--- src/rtl/div_clock_monitor_pkg.sv ---
// clkmon_pkg: shared types and helpers for the divided-clock monitors.
// Holds the FSM state enum, select codes and expected-period lookup.
package clkmon_pkg;

  typedef enum logic [1:0] {
    IDLE,
    ARM,
    LOCKED,
    STOPPED
  } state_t;

  localparam logic [1:0] SEL_DIV2 = 2'd0;
  localparam logic [1:0] SEL_DIV4 = 2'd1;
  localparam logic [1:0] SEL_DIV8 = 2'd2;
  localparam logic [1:0] SEL_OFF  = 2'd3;

  // Expected rise-to-rise period; 0 when the divider is held low.
  function automatic logic [3:0] exp_period(input logic [1:0] sel);
    logic [3:0] p;
    p = 4'd0;
    unique case (1'b1)
      sel == SEL_DIV2: p = 4'd2;
      sel == SEL_DIV4: p = 4'd4;
      sel == SEL_DIV8: p = 4'd8;
      default:         p = 4'd0;
    endcase
    return p;
  endfunction

endpackage

--- src/rtl/div_clock_monitor_if.sv ---
// div_clock_monitor_if: select/divider inputs and status outputs.
// master drives sel, div_in, err_clr; slave returns period and status.
interface div_clock_monitor_if #(
  parameter int CNT_W = 8
);
  logic [1:0]       sel;
  logic             div_in;
  logic             err_clr;
  logic [CNT_W-1:0] period;
  logic             meas_valid;
  logic             locked;
  logic             err;

  modport master (
    output sel, div_in, err_clr,
    input  period, meas_valid, locked, err
  );

  modport slave (
    input  sel, div_in, err_clr,
    output period, meas_valid, locked, err
  );
endinterface

--- src/rtl/div_clock_monitor_edge_det.sv ---
// clkmon_edge_det: registers d and flags a rising edge.
// Ports: clk, rst (sync, active high), d in, rise out (comb).
module clkmon_edge_det (
  input  logic clk,
  input  logic rst,
  input  logic d,
  output logic rise
);
  logic d_q;

  always_ff @(posedge clk) begin
    if (rst) d_q <= 1'b0;
    else     d_q <= d;
  end

  assign rise = d & ~d_q;
endmodule

--- src/rtl/div_clock_monitor.sv ---
// div_clock_monitor: checks divider output period against sel.
// Ports: clk, rst (sync, active high), bus (slave: sel/div_in/err_clr in,
//   period/meas_valid/locked/err out).
module div_clock_monitor
  import clkmon_pkg::*;
#(
  parameter int CNT_W  = 8,
  parameter int LOCK_N = 4
) (
  input logic              clk,
  input logic              rst,
  div_clock_monitor_if.slave bus
);
  localparam int MW = $clog2(LOCK_N + 1);
  localparam logic [MW-1:0] MCNT_LOCK = MW'(LOCK_N);

  state_t state, state_d;

  logic             rise;
  logic [1:0]       sel_q;
  logic [CNT_W-1:0] cnt, cnt_d, exp_c;
  logic [CNT_W-1:0] period_q, period_d;
  logic [MW-1:0]    mcnt, mcnt_d, mcnt_inc;
  logic             mv_q, mv_d;
  logic             lock_q, lock_d;
  logic             err_q, err_d, err_set;
  logic             sel_chg, match, tmo;

  clkmon_edge_det u_edge (
    .clk  (clk),
    .rst  (rst),
    .d    (bus.div_in),
    .rise (rise)
  );

  assign exp_c    = CNT_W'(exp_period(bus.sel));
  assign sel_chg  = bus.sel != sel_q;
  assign match    = rise && (cnt == exp_c);
  // A due edge that did not arrive: fires one cycle after it was expected.
  assign tmo      = !rise && (cnt == exp_c);
  assign mcnt_inc = mcnt + 1'b1;
  assign cnt_d    = rise ? CNT_W'(1) : (&cnt ? cnt : cnt + 1'b1);

  always_ff @(posedge clk) begin
    if (rst) begin
      state    <= IDLE;
      sel_q    <= 2'd0;
      cnt      <= '0;
      mcnt     <= '0;
      period_q <= '0;
      mv_q     <= 1'b0;
      lock_q   <= 1'b0;
      err_q    <= 1'b0;
    end else begin
      state    <= state_d;
      sel_q    <= bus.sel;
      cnt      <= cnt_d;
      mcnt     <= mcnt_d;
      period_q <= period_d;
      mv_q     <= mv_d;
      lock_q   <= lock_d;
      err_q    <= err_d;
    end
  end

  always_comb begin
    state_d = state;
    if (sel_chg) begin
      state_d = (bus.sel == SEL_OFF) ? STOPPED : IDLE;
    end else begin
      unique case (1'b1)
        state == IDLE: begin
          if (rise) state_d = ARM;
        end
        state == ARM: begin
          if (match && mcnt_inc == MCNT_LOCK) state_d = LOCKED;
          else if (tmo)                       state_d = IDLE;
        end
        state == LOCKED: begin
          if (rise && !match) state_d = ARM;
          else if (tmo)       state_d = IDLE;
        end
        default: state_d = state;
      endcase
    end
  end

  always_comb begin
    mcnt_d   = mcnt;
    period_d = period_q;
    mv_d     = 1'b0;
    lock_d   = lock_q;
    err_set  = 1'b0;
    if (sel_chg) begin
      mcnt_d = '0;
      lock_d = 1'b0;
    end else begin
      unique case (1'b1)
        state == IDLE: begin
          lock_d = 1'b0;
        end
        state == ARM: begin
          if (rise) begin
            period_d = cnt;
            mv_d     = 1'b1;
            mcnt_d   = match ? mcnt_inc : '0;
            lock_d   = match && (mcnt_inc == MCNT_LOCK);
          end else if (tmo) begin
            mcnt_d = '0;
            lock_d = 1'b0;
          end
        end
        state == LOCKED: begin
          if (rise) begin
            period_d = cnt;
            mv_d     = 1'b1;
            if (!match) begin
              err_set = 1'b1;
              lock_d  = 1'b0;
              mcnt_d  = '0;
            end
          end else if (tmo) begin
            err_set = 1'b1;
            lock_d  = 1'b0;
            mcnt_d  = '0;
          end
        end
        default: begin
          lock_d  = 1'b0;
          err_set = rise;
        end
      endcase
    end
    // Set beats clear when both land in the same cycle.
    err_d = err_set | (err_q & ~bus.err_clr);
  end

  assign bus.period     = period_q;
  assign bus.meas_valid = mv_q;
  assign bus.locked     = lock_q;
  assign bus.err        = err_q;
endmodule

--- src/flat_wrapper.sv ---
// flat-port wrapper written by rule: the top's interface ports become plain ports
module div_clock_monitor_flat import clkmon_pkg::*;
#(
  parameter int CNT_W  = 8,
  parameter int LOCK_N = 4
)
  (clk, rst, bus_sel, bus_div_in, bus_err_clr, bus_period, bus_meas_valid, bus_locked, bus_err);
  div_clock_monitor_if #(.CNT_W(CNT_W)) bus_i ();
  input logic clk;
  input logic rst;
  input wire logic [$bits(bus_i.sel)-1:0] bus_sel;
  input wire logic [$bits(bus_i.div_in)-1:0] bus_div_in;
  input wire logic [$bits(bus_i.err_clr)-1:0] bus_err_clr;
  output wire logic [$bits(bus_i.period)-1:0] bus_period;
  output wire logic [$bits(bus_i.meas_valid)-1:0] bus_meas_valid;
  output wire logic [$bits(bus_i.locked)-1:0] bus_locked;
  output wire logic [$bits(bus_i.err)-1:0] bus_err;
  assign bus_i.sel = bus_sel;
  assign bus_i.div_in = bus_div_in;
  assign bus_i.err_clr = bus_err_clr;
  assign bus_period = bus_i.period;
  assign bus_meas_valid = bus_i.meas_valid;
  assign bus_locked = bus_i.locked;
  assign bus_err = bus_i.err;
  div_clock_monitor #(.CNT_W(CNT_W), .LOCK_N(LOCK_N)) u_core (.clk(clk), .rst(rst), .bus(bus_i));
endmodule
--- config.mk ---
export PLATFORM = asap7
export DESIGN_NAME = div_clock_monitor_flat
export DESIGN_NICKNAME = d
export VERILOG_FILES = /design/src/rtl/div_clock_monitor_pkg.sv /design/src/rtl/div_clock_monitor_if.sv /design/src/rtl/div_clock_monitor_edge_det.sv /design/src/rtl/div_clock_monitor.sv /design/src/flat_wrapper.sv
export SDC_FILE = /design/constraint.sdc
export NUM_CORES = 1
export LEC_CHECK = 0
export ABC_AREA = 1
export BUFFER_PORTS_ARGS = -buffer_cell BUFx2_ASAP7_75t_R
export CORE_MARGIN = 3
export CORE_UTILIZATION = 39
export CORNER = WC
export CTS_CLUSTER_SIZE = 14
export DETAILED_ROUTE_END_ITERATION = 8
export PLACE_DENSITY = 0.66
export SYNTH_ARGS = -nofsm -noshare
export SYNTH_HDL_FRONTEND = slang
export SYNTH_HIERARCHICAL = 1
export SYNTH_MINIMUM_KEEP_SIZE = 0
export SYNTH_SLANG_ARGS = --single-unit
--- constraint.sdc ---
# times in ps, capacitances in fF
create_clock -name clk -period 370 [get_ports clk]
set_input_delay 55.5 -clock clk [delete_from_list [all_inputs] [get_ports clk]]
set_output_delay 55.5 -clock clk [all_outputs]
set_load 1 [all_outputs]
Yosys cells after proc, flatten, opt, wreduce, memory -nomap -nowiden
Cells that the tools add are included.
{ "classes": {"reduce_logical": 19, "n_eq_ne": 11, "bitwise_logic": 7, "muxes": 27, "add_sub_neg": 2} }
{ "ops": {"columns": ["op", "n"], "rows": [
  ["2-to-1 mux 3 bit", 5],
  ["2-to-1 mux 2 bit", 6],
  ["one-hot mux 4 bit (3 select lines)", 1],
  ["2-to-1 mux 1 bit", 11],
  ["adder 8 x 1 -> 8 bit (second input constant)", 1],
  ["== test 8 x 4 -> 1 bit", 1],
  ["AND reduction 8 bit", 1],
  ["OR reduction 2 bit", 4],
  ["== test 2 bit (second input constant)", 3],
  ["one-hot mux 2 bit (3 select lines)", 1],
  ["one-hot mux 3 bit (2 select lines)", 1],
  ["== test 2 x 1 -> 1 bit (second input constant)", 2],
  ["logical AND 1 bit", 4],
  ["logical NOT 2 bit", 2],
  ["inverter 1 bit", 4],
  ["one-hot mux 1 bit (2 select lines)", 2],
  ["AND reduction 2 bit", 2],
  ["nonzero test 4 bit", 1],
  ["adder 3 x 1 -> 3 bit (second input constant)", 1],
  ["== test 3 bit (second input constant)", 1],
  ["inequality test 3 x 1 -> 1 bit (second input constant)", 1],
  ["inequality test 3 bit (second input constant)", 1],
  ["AND reduction 3 bit", 1],
  ["OR reduction 3 bit", 1],
  ["6 further kinds", 8]
]} }
{ "word_totals": {"reg_bits": 27, "wordCells": 76, "input_bits": 6, "output_inout_bits": 11} }

Logic depth before layout (Yosys ltp)
Gate-level depths: netlist (run 1).
{ "depth": {"ltp_word": 9, "ltp_mapped": 11, "ltp_nobuf": 10} }

Modules after synthesis
Netlist (run 1), hierarchy kept.
{ "by_module_without_submodules": {"columns": ["mod", "seq_area_each_um2", "area_each_um2", "cells_each", "n_inst"], "rows": [
  ["div_clock_monitor", 7.582, 24.232, 202, 1],
  ["clkmon_edge_det", 0.292, 0.642, 4, 1]
]} }

Worst setup path after synthesis (run 1)
Ideal clock, no wire load.
{ "synth_timing": {"path_kind": "reg-to-reg", "startpoint": "reg u_core.cnt[2]", "endpoint": "reg u_core.mcnt[1]", "stages_incl_launch_ff": 11, "path_slack_ps": -48.1, "period_less_slack_ps": 418.1, "t_required_ps": 341.3, "setup_time_ps": 28.7, "path_buffers": 0, "t_arrival_ps": 389.4, "cell_sequence": "DFFHQNx1 > INVx1 > OAI21x1 > NAND2x1 > NOR2x2 > NAND2x2 > NOR2x2 > INVx2 > OAI21x1 > OA21x2 > NOR2x2"} }
{ "synth_via": {"elab_chain_len": 5, "word_cells_on_any_way": 10, "cone_classes": "eq/ne (2); mux (5); reduce/logical (3)"} }
{ "synth_rtl": {"columns": ["item", "line", "rtl"], "rows": [
  ["from (decl)", "div_clock_monitor.sv:21", "logic [CNT_W-1:0] cnt, cnt_d, exp_c;"],
  ["from (signal assigned)", "div_clock_monitor.sv:57", "cnt <= cnt_d;"],
  ["== test 8 x 4 -> 1 bit (*)", "div_clock_monitor.sv:38, div_clock_monitor.sv:40", null],
  ["logical AND 1 bit (on tied branches)", "div_clock_monitor.sv:40, div_clock_monitor.sv:38", null],
  ["2-to-1 mux 3 bit (on tied branches) (2 in series)", null, null],
  ["one-hot mux 3 bit (2 select lines)", "div_clock_monitor.sv:98", "unique case (1'b1)"],
  ["to (signal assigned)", "div_clock_monitor.sv:58", "mcnt <= mcnt_d;"],
  ["to (decl)", "div_clock_monitor.sv:23", "logic [MW-1:0] mcnt, mcnt_d, mcnt_inc;"]
]} }
Every way passes the cells marked *; elsewhere a longest branch is shown, timed or not.
A chain may end at the register's enable or synchronous reset.

Worst setup path after layout (run 1)
{ "layout_timing": {"startpoint": "reg u_core.cnt[5]", "endpoint": "reg u_core.mcnt[1]"} }
The elaborated chain is that of the path after synthesis.

==> flow_summary.toml, run 1 <==
[cells_and_area]
area_delta_synth_final_pct = 25.4
antenna_cells = 0
final_common_cell = "BUFx2"
finalNonFillerCells = 323
layout.nets = 274
final_cell_mix = "BUFx2, INVx1, DFFHQNx1"
final_layout_size_suffix_gt1_share_pct = 49.8

[clocking]
clk_latency_ps = 80
ctsLongestPathBuffers = 2
h-tree-depth = 1
clkTransAtPathRegs_ps = 79
cts-root-buf = "BUFx2"
cts.sinks = 27
cts_buffers = 3
cts_tree = "built"

[critical_path]
worstPathArrival_ps = 462
slowest_stage = "DFFHQNx1"
crit_start = "u_core/cnt[5]"
cp-start-kind = "register"
rrSetupSlack_ps = -33
r2r_start = "u_core/cnt[5]"
crit_type = "register to register"
slowest_delay_ps = 100
crit_required_ps = 429
rr_endpoint = "u_core/mcnt[1]"
path_cells = "NAND2x1, NOR2x1, NAND2x1, NOR2x1, NAND2x2, NOR2x2, INVx2, OAI21x1, OA21x2, NOR2x2"
crit_fanout = 4
r2r.worst_path.cells = 10
worstSetupEndpointType = "register"

[worst_hold_path]
min_path_type = "primary input to register"
hold_depth = 3
worstHoldEndpoint = "u_core/bus.err"
worstHoldStart = "bus_err_clr"

[power_and_ir_drop]
vdd_drop_max_v = 0.00132
powerDensity_nw_per_um2 = 4570
leakage_nw = 421

[place]
dp_cells = 301
gp_congestion = 0.532
portBuffers = 16
detailed_place_hpwl_um = 343
place_ws_ps = -30.3

[route]
wire_per_inst_um = 1.32
routed_wl_um = 427
vias = 1674
vias_per_cell = 5.18
drc = 0
ant_nets = 0
firstDrtPassIters = 4
first_iter_violations = 16

[logic_synthesis]
synthFlopType = "DFFHQNx1"
netlist_area_um2 = 24.9
syn_inst = 206
ys_warn_count = 34
ys_ff_latch = 27
synth.distinct_cells = 26
syn_avg_cell_area_um2 = 0.121
synthArstFlopShare_pct = 0
seq_area_frac_synth_pct = 31.7
syn_nets = 212

[outcome]
violations = "negative setup slack"
outcome = "complete, but fails checks"

[floorplan]
rows = 28
io_pins = 17
fp.dieW_um = 14.0
dieArea_um2 = 196
coreArea_um2 = 60.0
start_util_pct = 41.4
die_y_um = 14.0

[sta]
timing.fmax_mhz = 2480
setup_ws_ps = -33.1
whs_ps = 5.90
setup_viol = 9
min_period_over_period_pct = 109
tightest_slew_ps = 79.5
finalHoldViolCount = 0
slew_viol_final = 0
finalCriticalPeriod_ps = 403
finalClockSkew_ps = 10.1
slew_headroom_pct = 75.2
rsz0062_at_grt = "true"

[grt]
grt_usage_pct = 2.66
grt_pass1_wl_um = 695
grt_pass1_vias = 1581
overflow = 0
grt_max_degree = 18

[job]
drv_cap = 0
## how the worst max path moves through the flow
stage,to,slack (ps),cells past startpoint
CTS,u_core/mcnt[1],-39,10
global placement,u_core/cnt[0],-25,9
detailed placement,u_core/mcnt[1],-30,10
finish,u_core/mcnt[1],-33,10
floorplan,u_core/mcnt[1],-34,10
global route,u_core/mcnt[1],-52,10
## per-layer routing
metal	track usage, %	part of all wire, %	routed length [um]
M7	0	0	0
M6	0	0	0
M5	1.15	4.2	18
M4	0.607	4.7	20
M3	5.25	47	202
M2	5.83	43	185
## kinds of logic after synthesis
logic type,synth area share [%]
AOI/OAI and AO/OA,21.8
xor gates and xnor gates,3.99
buffers and inverters,15.6
DFF,31.7
and+or+nand+nor,27.0
## flip-flops by register name, summed over array words and instances, names as in the netlist
name / count
u_core/bus.period: 8
u_core/state: 2
u_core/sel_q: 2
u_core/cnt: 8
u_core/mcnt: 3
u_core/bus.meas_valid: 1
u_core/bus.locked: 1
u_core/bus.err: 1
u_core/u_edge/d_q: 1
## area by class of cell
class / instances / area (um^2)
clock buffer: 3 / 0.219
clock inverter: 1 / 0.117
fill: 330 / 28.8
inverter: 38 / 1.90
multi-input combinational: 123 / 13.5
sequential: 27 / 7.87
tap: 56 / 1.63
timing repair buffer: 75 / 5.99
## power by group
group	internal, W	switching, W	leakage [nW]	total, W
combinational	0.0000187	0.0000207	345	0.0000397
clock	0.00000842	0.0000223	4.95	0.0000307
sequential	0.0000706	0.00000142	70.3	0.0000721
## Yosys cell counts, types with 5 or more instances
master,count,area [um^2]
INVx1,32,1.40
DFFHQNx1,27,7.87
NAND2x1,24,2.10
NOR2x1,19,1.66
BUFx2,12,0.875
OAI21x1,12,1.40
OA211x2,11,1.28
AOI21x1,10,1.17
OA21x2,8,0.816
NOR2x2,7,1.02
AND2x2,6,0.525
AND3x1,5,0.437
AO21x1,5,0.437
## critical path: cells and delay by family (launching register included)
kind / cells / cell delay (ps)
AND/OR/NAND/NOR: 7 / 183
AO/OA/AOI/OAI: 2 / 77
flip-flops: 1 / 100
buffers and inverters: 1 / 20
## repair_timing
item                       in CTS  in global routing
cloned                          0                  1
hold buffers                    2                  0
pin swaps                      13                 15
setup endpoints to repair      13                 23
hold endpoints to repair        3                  0
setup buffers                   7                  8
resized for setup               5                  6
## stage by stage
step / util, % / total power (W) / TNS, ps / instance area (um^2)
finish: 52.0 / 0.000143 / -172 / 31.2
global route: 52.0 / 0.000148 / -469 / 31.2
CTS: 50.4 / 0.000141 / -193 / 30.2
detailed placement: 48.3 / 0.000110 / -305 / 29.0
global placement: 48.3 / 0.000110 / -301 / 29.0
floorplan: - / 0.000103 / -233 / 25.1
No activity file was read; power rests on OpenSTA's default activity.
==> run 2: changes to the inputs <==
- clock period: 370 -> 330 ps (I/O delays scaled with it)
==> run 2 against run 1 <==
Compared with the run above: the run still ends with negative setup slack unresolved; power rose by 13%; setup slack lost 35 ps; cell area rose by 3.0%; wire length grew 3.0%; clock-buffer cell count is the same; critical endpoint is now u_core/bus.locked; largest cell class unchanged; combinational power is 14% higher.
==> flow_summary.toml, run 2 (synthesis results as in run 1) <==
[clocking]
cts_tree = "built"
cts_buffers = 3
cts.sinks = 27
clkTransAtPathRegs_ps = 81
cts-root-buf = "BUFx2"
h-tree-depth = 1
clk_latency_ps = 81
ctsLongestPathBuffers = 2

[cells_and_area]
final_layout_size_suffix_gt1_share_pct = 53.8
final_cell_mix = "BUFx2, DFFHQNx1, INVx1"
design_area_um2 = 32.1
multiInputGateArea_um2 = 13.6
finalNonFillerCells = 335
area_delta_synth_final_pct = 29.2
antenna_cells = 0
layout.nets = 286
regArea_um2 = 7.87
fillers = 332
final_common_cell = "BUFx2"

[power_and_ir_drop]
p_clk_share_pct = 21.8
seq_power_share_pct = 50.1
vdd_drop_max_v = 0.00154
pwr-share-comb_pct = 28.1
power_switching_w = 0.0000511
powerDensity_nw_per_um2 = 5030
leakage_nw = 443
switching_share_pct = 31.6
intPower_w = 0.000110
total_power_w = 0.000162

[floorplan]
io_pins = 17
die_y_um = 14.0
fp.dieW_um = 14.0
rows = 28
dieArea_um2 = 196
coreArea_um2 = 60.0
start_util_pct = 41.4

[worst_hold_path]
hold_depth = 3
worstHoldEndpoint = "u_core/state[0]"
worstHoldStart = "rst"
min_path_type = "primary input to register"

[route]
routed_wl_um = 440
first_iter_violations = 28
firstDrtPassIters = 3
vias = 1759
ant_nets = 0
vias_per_cell = 5.25
drc = 0
wire_per_inst_um = 1.31

[sta]
setup_ws_ps = -68.3
finalHoldViolCount = 0
rsz0062_at_grt = "true"
tightest_slew_ps = 89.0
slew_headroom_pct = 72.2
finalClockSkew_ps = 9.16
min_period_over_period_pct = 121
whs_ps = 12.9
finalCriticalPeriod_ps = 398
setup_viol = 24
timing.fmax_mhz = 2510
slew_viol_final = 0
setup_tns_ps = -961

[critical_path]
path_cells = "INVx1, AOI21x1, NOR2x2, NOR2x2, NAND2x2, NOR2x2, INVx2, BUFx2, OR3x1, AOI21x1"
crit_fanout = 4
critical_path.top_delay_family = "simple AND/OR/NAND/NOR gates"
r2r_start = "u_core/cnt[1]"
path_buf_inv = 3
crit_required_ps = 390
r2r.worst_path.cells = 10
rr_endpoint = "u_core/bus.locked"
slowest_delay_ps = 111
cp-start-kind = "register"
slowest_stage = "DFFHQNx1"
worstPathArrival_ps = 458
crit_path_frequent_cell = "NOR2x2"
crit_type = "register to register"
rrSetupSlack_ps = -68
worstSetupEndpointType = "register"

[grt]
grt.m2_usage_pct = 6.22
grt_pass1_vias = 1683
grt_pass1_wl_um = 736
grt_usage_pct = 2.80
globalRoutem4Util_pct = 0.647
use_m3_pct = 5.52
overflow = 0
grt_max_degree = 18
grt-busiest-layer = "M2"

[outcome]
violations = "negative setup slack"
outcome = "complete, but fails checks"

[place]
portBuffers = 16
placed_area_um2 = 30.0
detailed_place_hpwl_um = 349
dp_cells = 315
gp_congestion = 0.540

[job]
drv_cap = 0
-- run 2: changes by cell type in the layout (fill, tap and decap cells not counted), sizes merged --
cell | previous run | this run
BUF | 78 | 90
-- run 2: worst max path at each step --
stage | slack [ps] | start | depth (start not counted) | to
2_1_floorplan | -74 | u_core/cnt[6] | 10 | u_core/mcnt[1]
3_3_place_gp | -60 | u_core/cnt[1] | 10 | u_core/bus.locked
3_5_place_dp | -65 | u_core/cnt[1] | 11 | u_core/mcnt[1]
4_1_cts | -71 | u_core/cnt[3] | 10 | u_core/mcnt[1]
5_1_grt | -90 | u_core/cnt[3] | 10 | u_core/mcnt[1]
6_report | -68 | u_core/cnt[1] | 10 | u_core/bus.locked
-- run 2: metal layers --
| metal | wire (um) | vias to the layer above | part of all wire, % |
|---|---|---|---|
| M1 | - | 775 | - |
| M2 | 186 | 916 | 42 |
| M3 | 211 | 57 | 48 |
| M4 | 25 | 11 | 5.7 |
| M5 | 16 | 0 | 3.6 |
| M6 | 0 | 0 | 0 |
| M7 | 0 | - | 0 |
-- run 2: cell type report --
cell class / instances / share of cell area, %
inverter: 38 / 5.99
multi-input combinational: 123 / 42.4
clock inverter: 1 / 0.363
timing repair buffer: 87 / 21.0
sequential: 27 / 24.5
tap: 56 / 5.08
clock buffer: 3 / 0.681
-- run 2: power by group through the flow --
stage	Combinational (W)	Clock [W]	Sequential, W
final	0.0000454	0.0000353	0.0000810
after global routing	0.0000481	0.0000381	0.0000813
after CTS	0.0000445	0.0000360	0.0000810
after detailed placement	0.0000417	0	0.0000843
after global placement	0.0000415	0	0.0000843
after floorplan	0.0000314	0	0.0000845
-- run 2: what timing repair did --
action	4_1_cts	5_1_grt
setup buffers	7	8
pin swaps	19	15
hold buffers	4	0
gates cloned	2	0
endpoints found under the hold margin	6	0
setup endpoints to repair	24	24
resized for setup	16	8
-- run 2: worst min-delay path: stages --
cell and delay (ps):
BUFx2 19, BUFx2 41, AOI21x1 18
-- run 2: through the flow --
| step | setup slack [ps] | utilization [%] |
|---|---|---|
| after floorplan | -73.5 | - |
| after global placement | -60.0 | 49.9 |
| after detailed placement | -65.2 | 49.9 |
| after CTS | -70.8 | 52.4 |
| after global routing | -89.5 | 53.5 |
| final | -68.3 | 53.5 |
==> run 3: changes to the inputs <==
- REMOVE_ABC_BUFFERS: default -> 1
==> run 3 against run 2 <==
Compared with the run above: sequential power hardly changed; sequential share of layout area hardly changed; critical endpoint is now u_core/mcnt[1]; fmax is 2.1% higher; core utilization is essentially flat; die area did not move; critical path depth did not move; hold slack better by 4.9 ps; clock power increased by 14%; largest cell class unchanged; wire length decreased by 1.4%; first-iteration DRC count decreased by 3.6%; the run still ends with negative setup slack unresolved; non-clock buffer count is the same; setup slack improved by 8.2 ps.
==> flow_summary.toml, run 3 (synthesis results as in run 1) <==
[route]
ant_nets = 0
wire_per_inst_um = 1.30
routed_wl_um = 434
firstDrtPassIters = 4
drc = 0
first_iter_violations = 27
vias = 1748
vias_per_cell = 5.22

[floorplan]
dieArea_um2 = 196
coreArea_um2 = 60.0
rows = 28
start_util_pct = 41.4
fp.dieW_um = 14.0
io_pins = 17
die_y_um = 14.0

[critical_path]
crit_path_frequent_cell = "NOR2x2"
crit_required_ps = 389
path_cells = "INVx2, OAI21x1, NAND2x1, NOR2x2, NAND2x2, NOR2x2, INVx2, OAI21x1, OA21x2, NOR2x2"
crit_type = "register to register"
worstSetupEndpointType = "register"
slowest_delay_ps = 114
crit_fanout = 4
worstPathArrival_ps = 449
cp-start-kind = "register"
slowest_stage = "DFFHQNx1"

[clocking]
h-tree-depth = 1
clkTransAtPathRegs_ps = 72
ctsLongestPathBuffers = 2
cts.sinks = 27
cts_tree = "built"
clk_latency_ps = 77
cts_buffers = 3
cts-root-buf = "BUFx2"

[cells_and_area]
antenna_cells = 0
final_common_cell = "BUFx2"
finalNonFillerCells = 335
final_layout_size_suffix_gt1_share_pct = 51.6
layout.nets = 286
fillers = 312
area_delta_synth_final_pct = 29.1
regArea_um2 = 7.87
design_area_um2 = 32.1
final_cell_mix = "BUFx2, INVx1, DFFHQNx1"
multiInputGateArea_um2 = 13.4

[job]
drv_cap = 0

[sta]
finalClockSkew_ps = 8.51
min_period_over_period_pct = 118
tightest_slew_ps = 77.8
finalHoldViolCount = 0
rsz0062_at_grt = "true"
timing.fmax_mhz = 2560
slew_headroom_pct = 75.7
setup_tns_ps = -884
finalCriticalPeriod_ps = 390
setup_viol = 24
slew_viol_final = 0
setup_ws_ps = -60.1

[place]
dp_cells = 311
detailed_place_hpwl_um = 342
portBuffers = 16
place_ws_ps = -68.1
placed_area_um2 = 29.6
gp_congestion = 0.538

[worst_hold_path]
min_path_type = "primary input to register"

[outcome]
violations = "negative setup slack"
outcome = "complete, but fails checks"

[grt]
grt_pass1_vias = 1670
grt_max_degree = 16
grt_usage_pct = 2.83
grt_pass1_wl_um = 736
overflow = 0

[power_and_ir_drop]
leakage_nw = 442
powerDensity_nw_per_um2 = 5210
total_power_w = 0.000167
vdd_drop_max_v = 0.00152
run 3: final cells by class:
| type | instances | area share (%) |
|---|---|---|
| Tap cell | 56 | 5.08 |
| Multi-Input combinational cell | 123 | 41.9 |
| Timing Repair Buffer | 87 | 21.3 |
| Sequential cell | 27 | 24.5 |
| Clock buffer | 4 | 1.32 |
| Inverter | 38 | 5.90 |
run 3: critical path: cells and delay by family (launching register included):
family / cells / cell delay, ps
and+or+nand+nor: 5 / 120
DFF: 1 / 114
AOI/OAI and AO/OA: 3 / 91
buffers and inverters: 2 / 46
run 3: final timing paths:
kind	end	from	slack, ps	cells past startpoint
worst min-delay path	u_core/state[1]	rst	18	3
worst min register to register	u_core/bus.locked	u_core/bus.locked	97	2
worst max register to register	u_core/mcnt[1]	u_core/cnt[2]	-60	10
worst max-delay path	u_core/mcnt[1]	u_core/cnt[2]	-60	10
run 3: repair_timing:
action	in CTS	in global routing
setup buffers	9	5
cloned	2	0
setup endpoints to repair	24	24
gates resized for setup	9	7
pin swaps	10	12
endpoints found under the hold margin	3	1
hold buffers	3	1
run 3: power by group:
part	internal (W)	total (W)	switching (W)	leakage (nW)
Combinational	0.0000224	0.0000461	0.0000233	365
Clock	0.0000174	0.0000404	0.0000230	7.07
Sequential	0.0000791	0.0000808	0.00000161	70.3
run 3: metal layers:
metal  wire length, um  vias up  track usage, %
M1                   -      775               -
M2                 190      915            6.46
M3                 204       45            5.42
M4                  21       13           0.586
M5                  16        0            1.19
M6                   0        0               0
M7                   0        -               0
run 3: metrics by stage:
| step | util, % | hold slack, ps |
|---|---|---|
| 4_1_cts | 52.3 | 3.22 |
| 3_5_place_dp | 49.3 | 83.4 |
| 6_report | 53.5 | 17.8 |
| 2_1_floorplan | - | 40.8 |
| 5_1_grt | 53.5 | 16.6 |
| 3_3_place_gp | 49.3 | 82.7 |
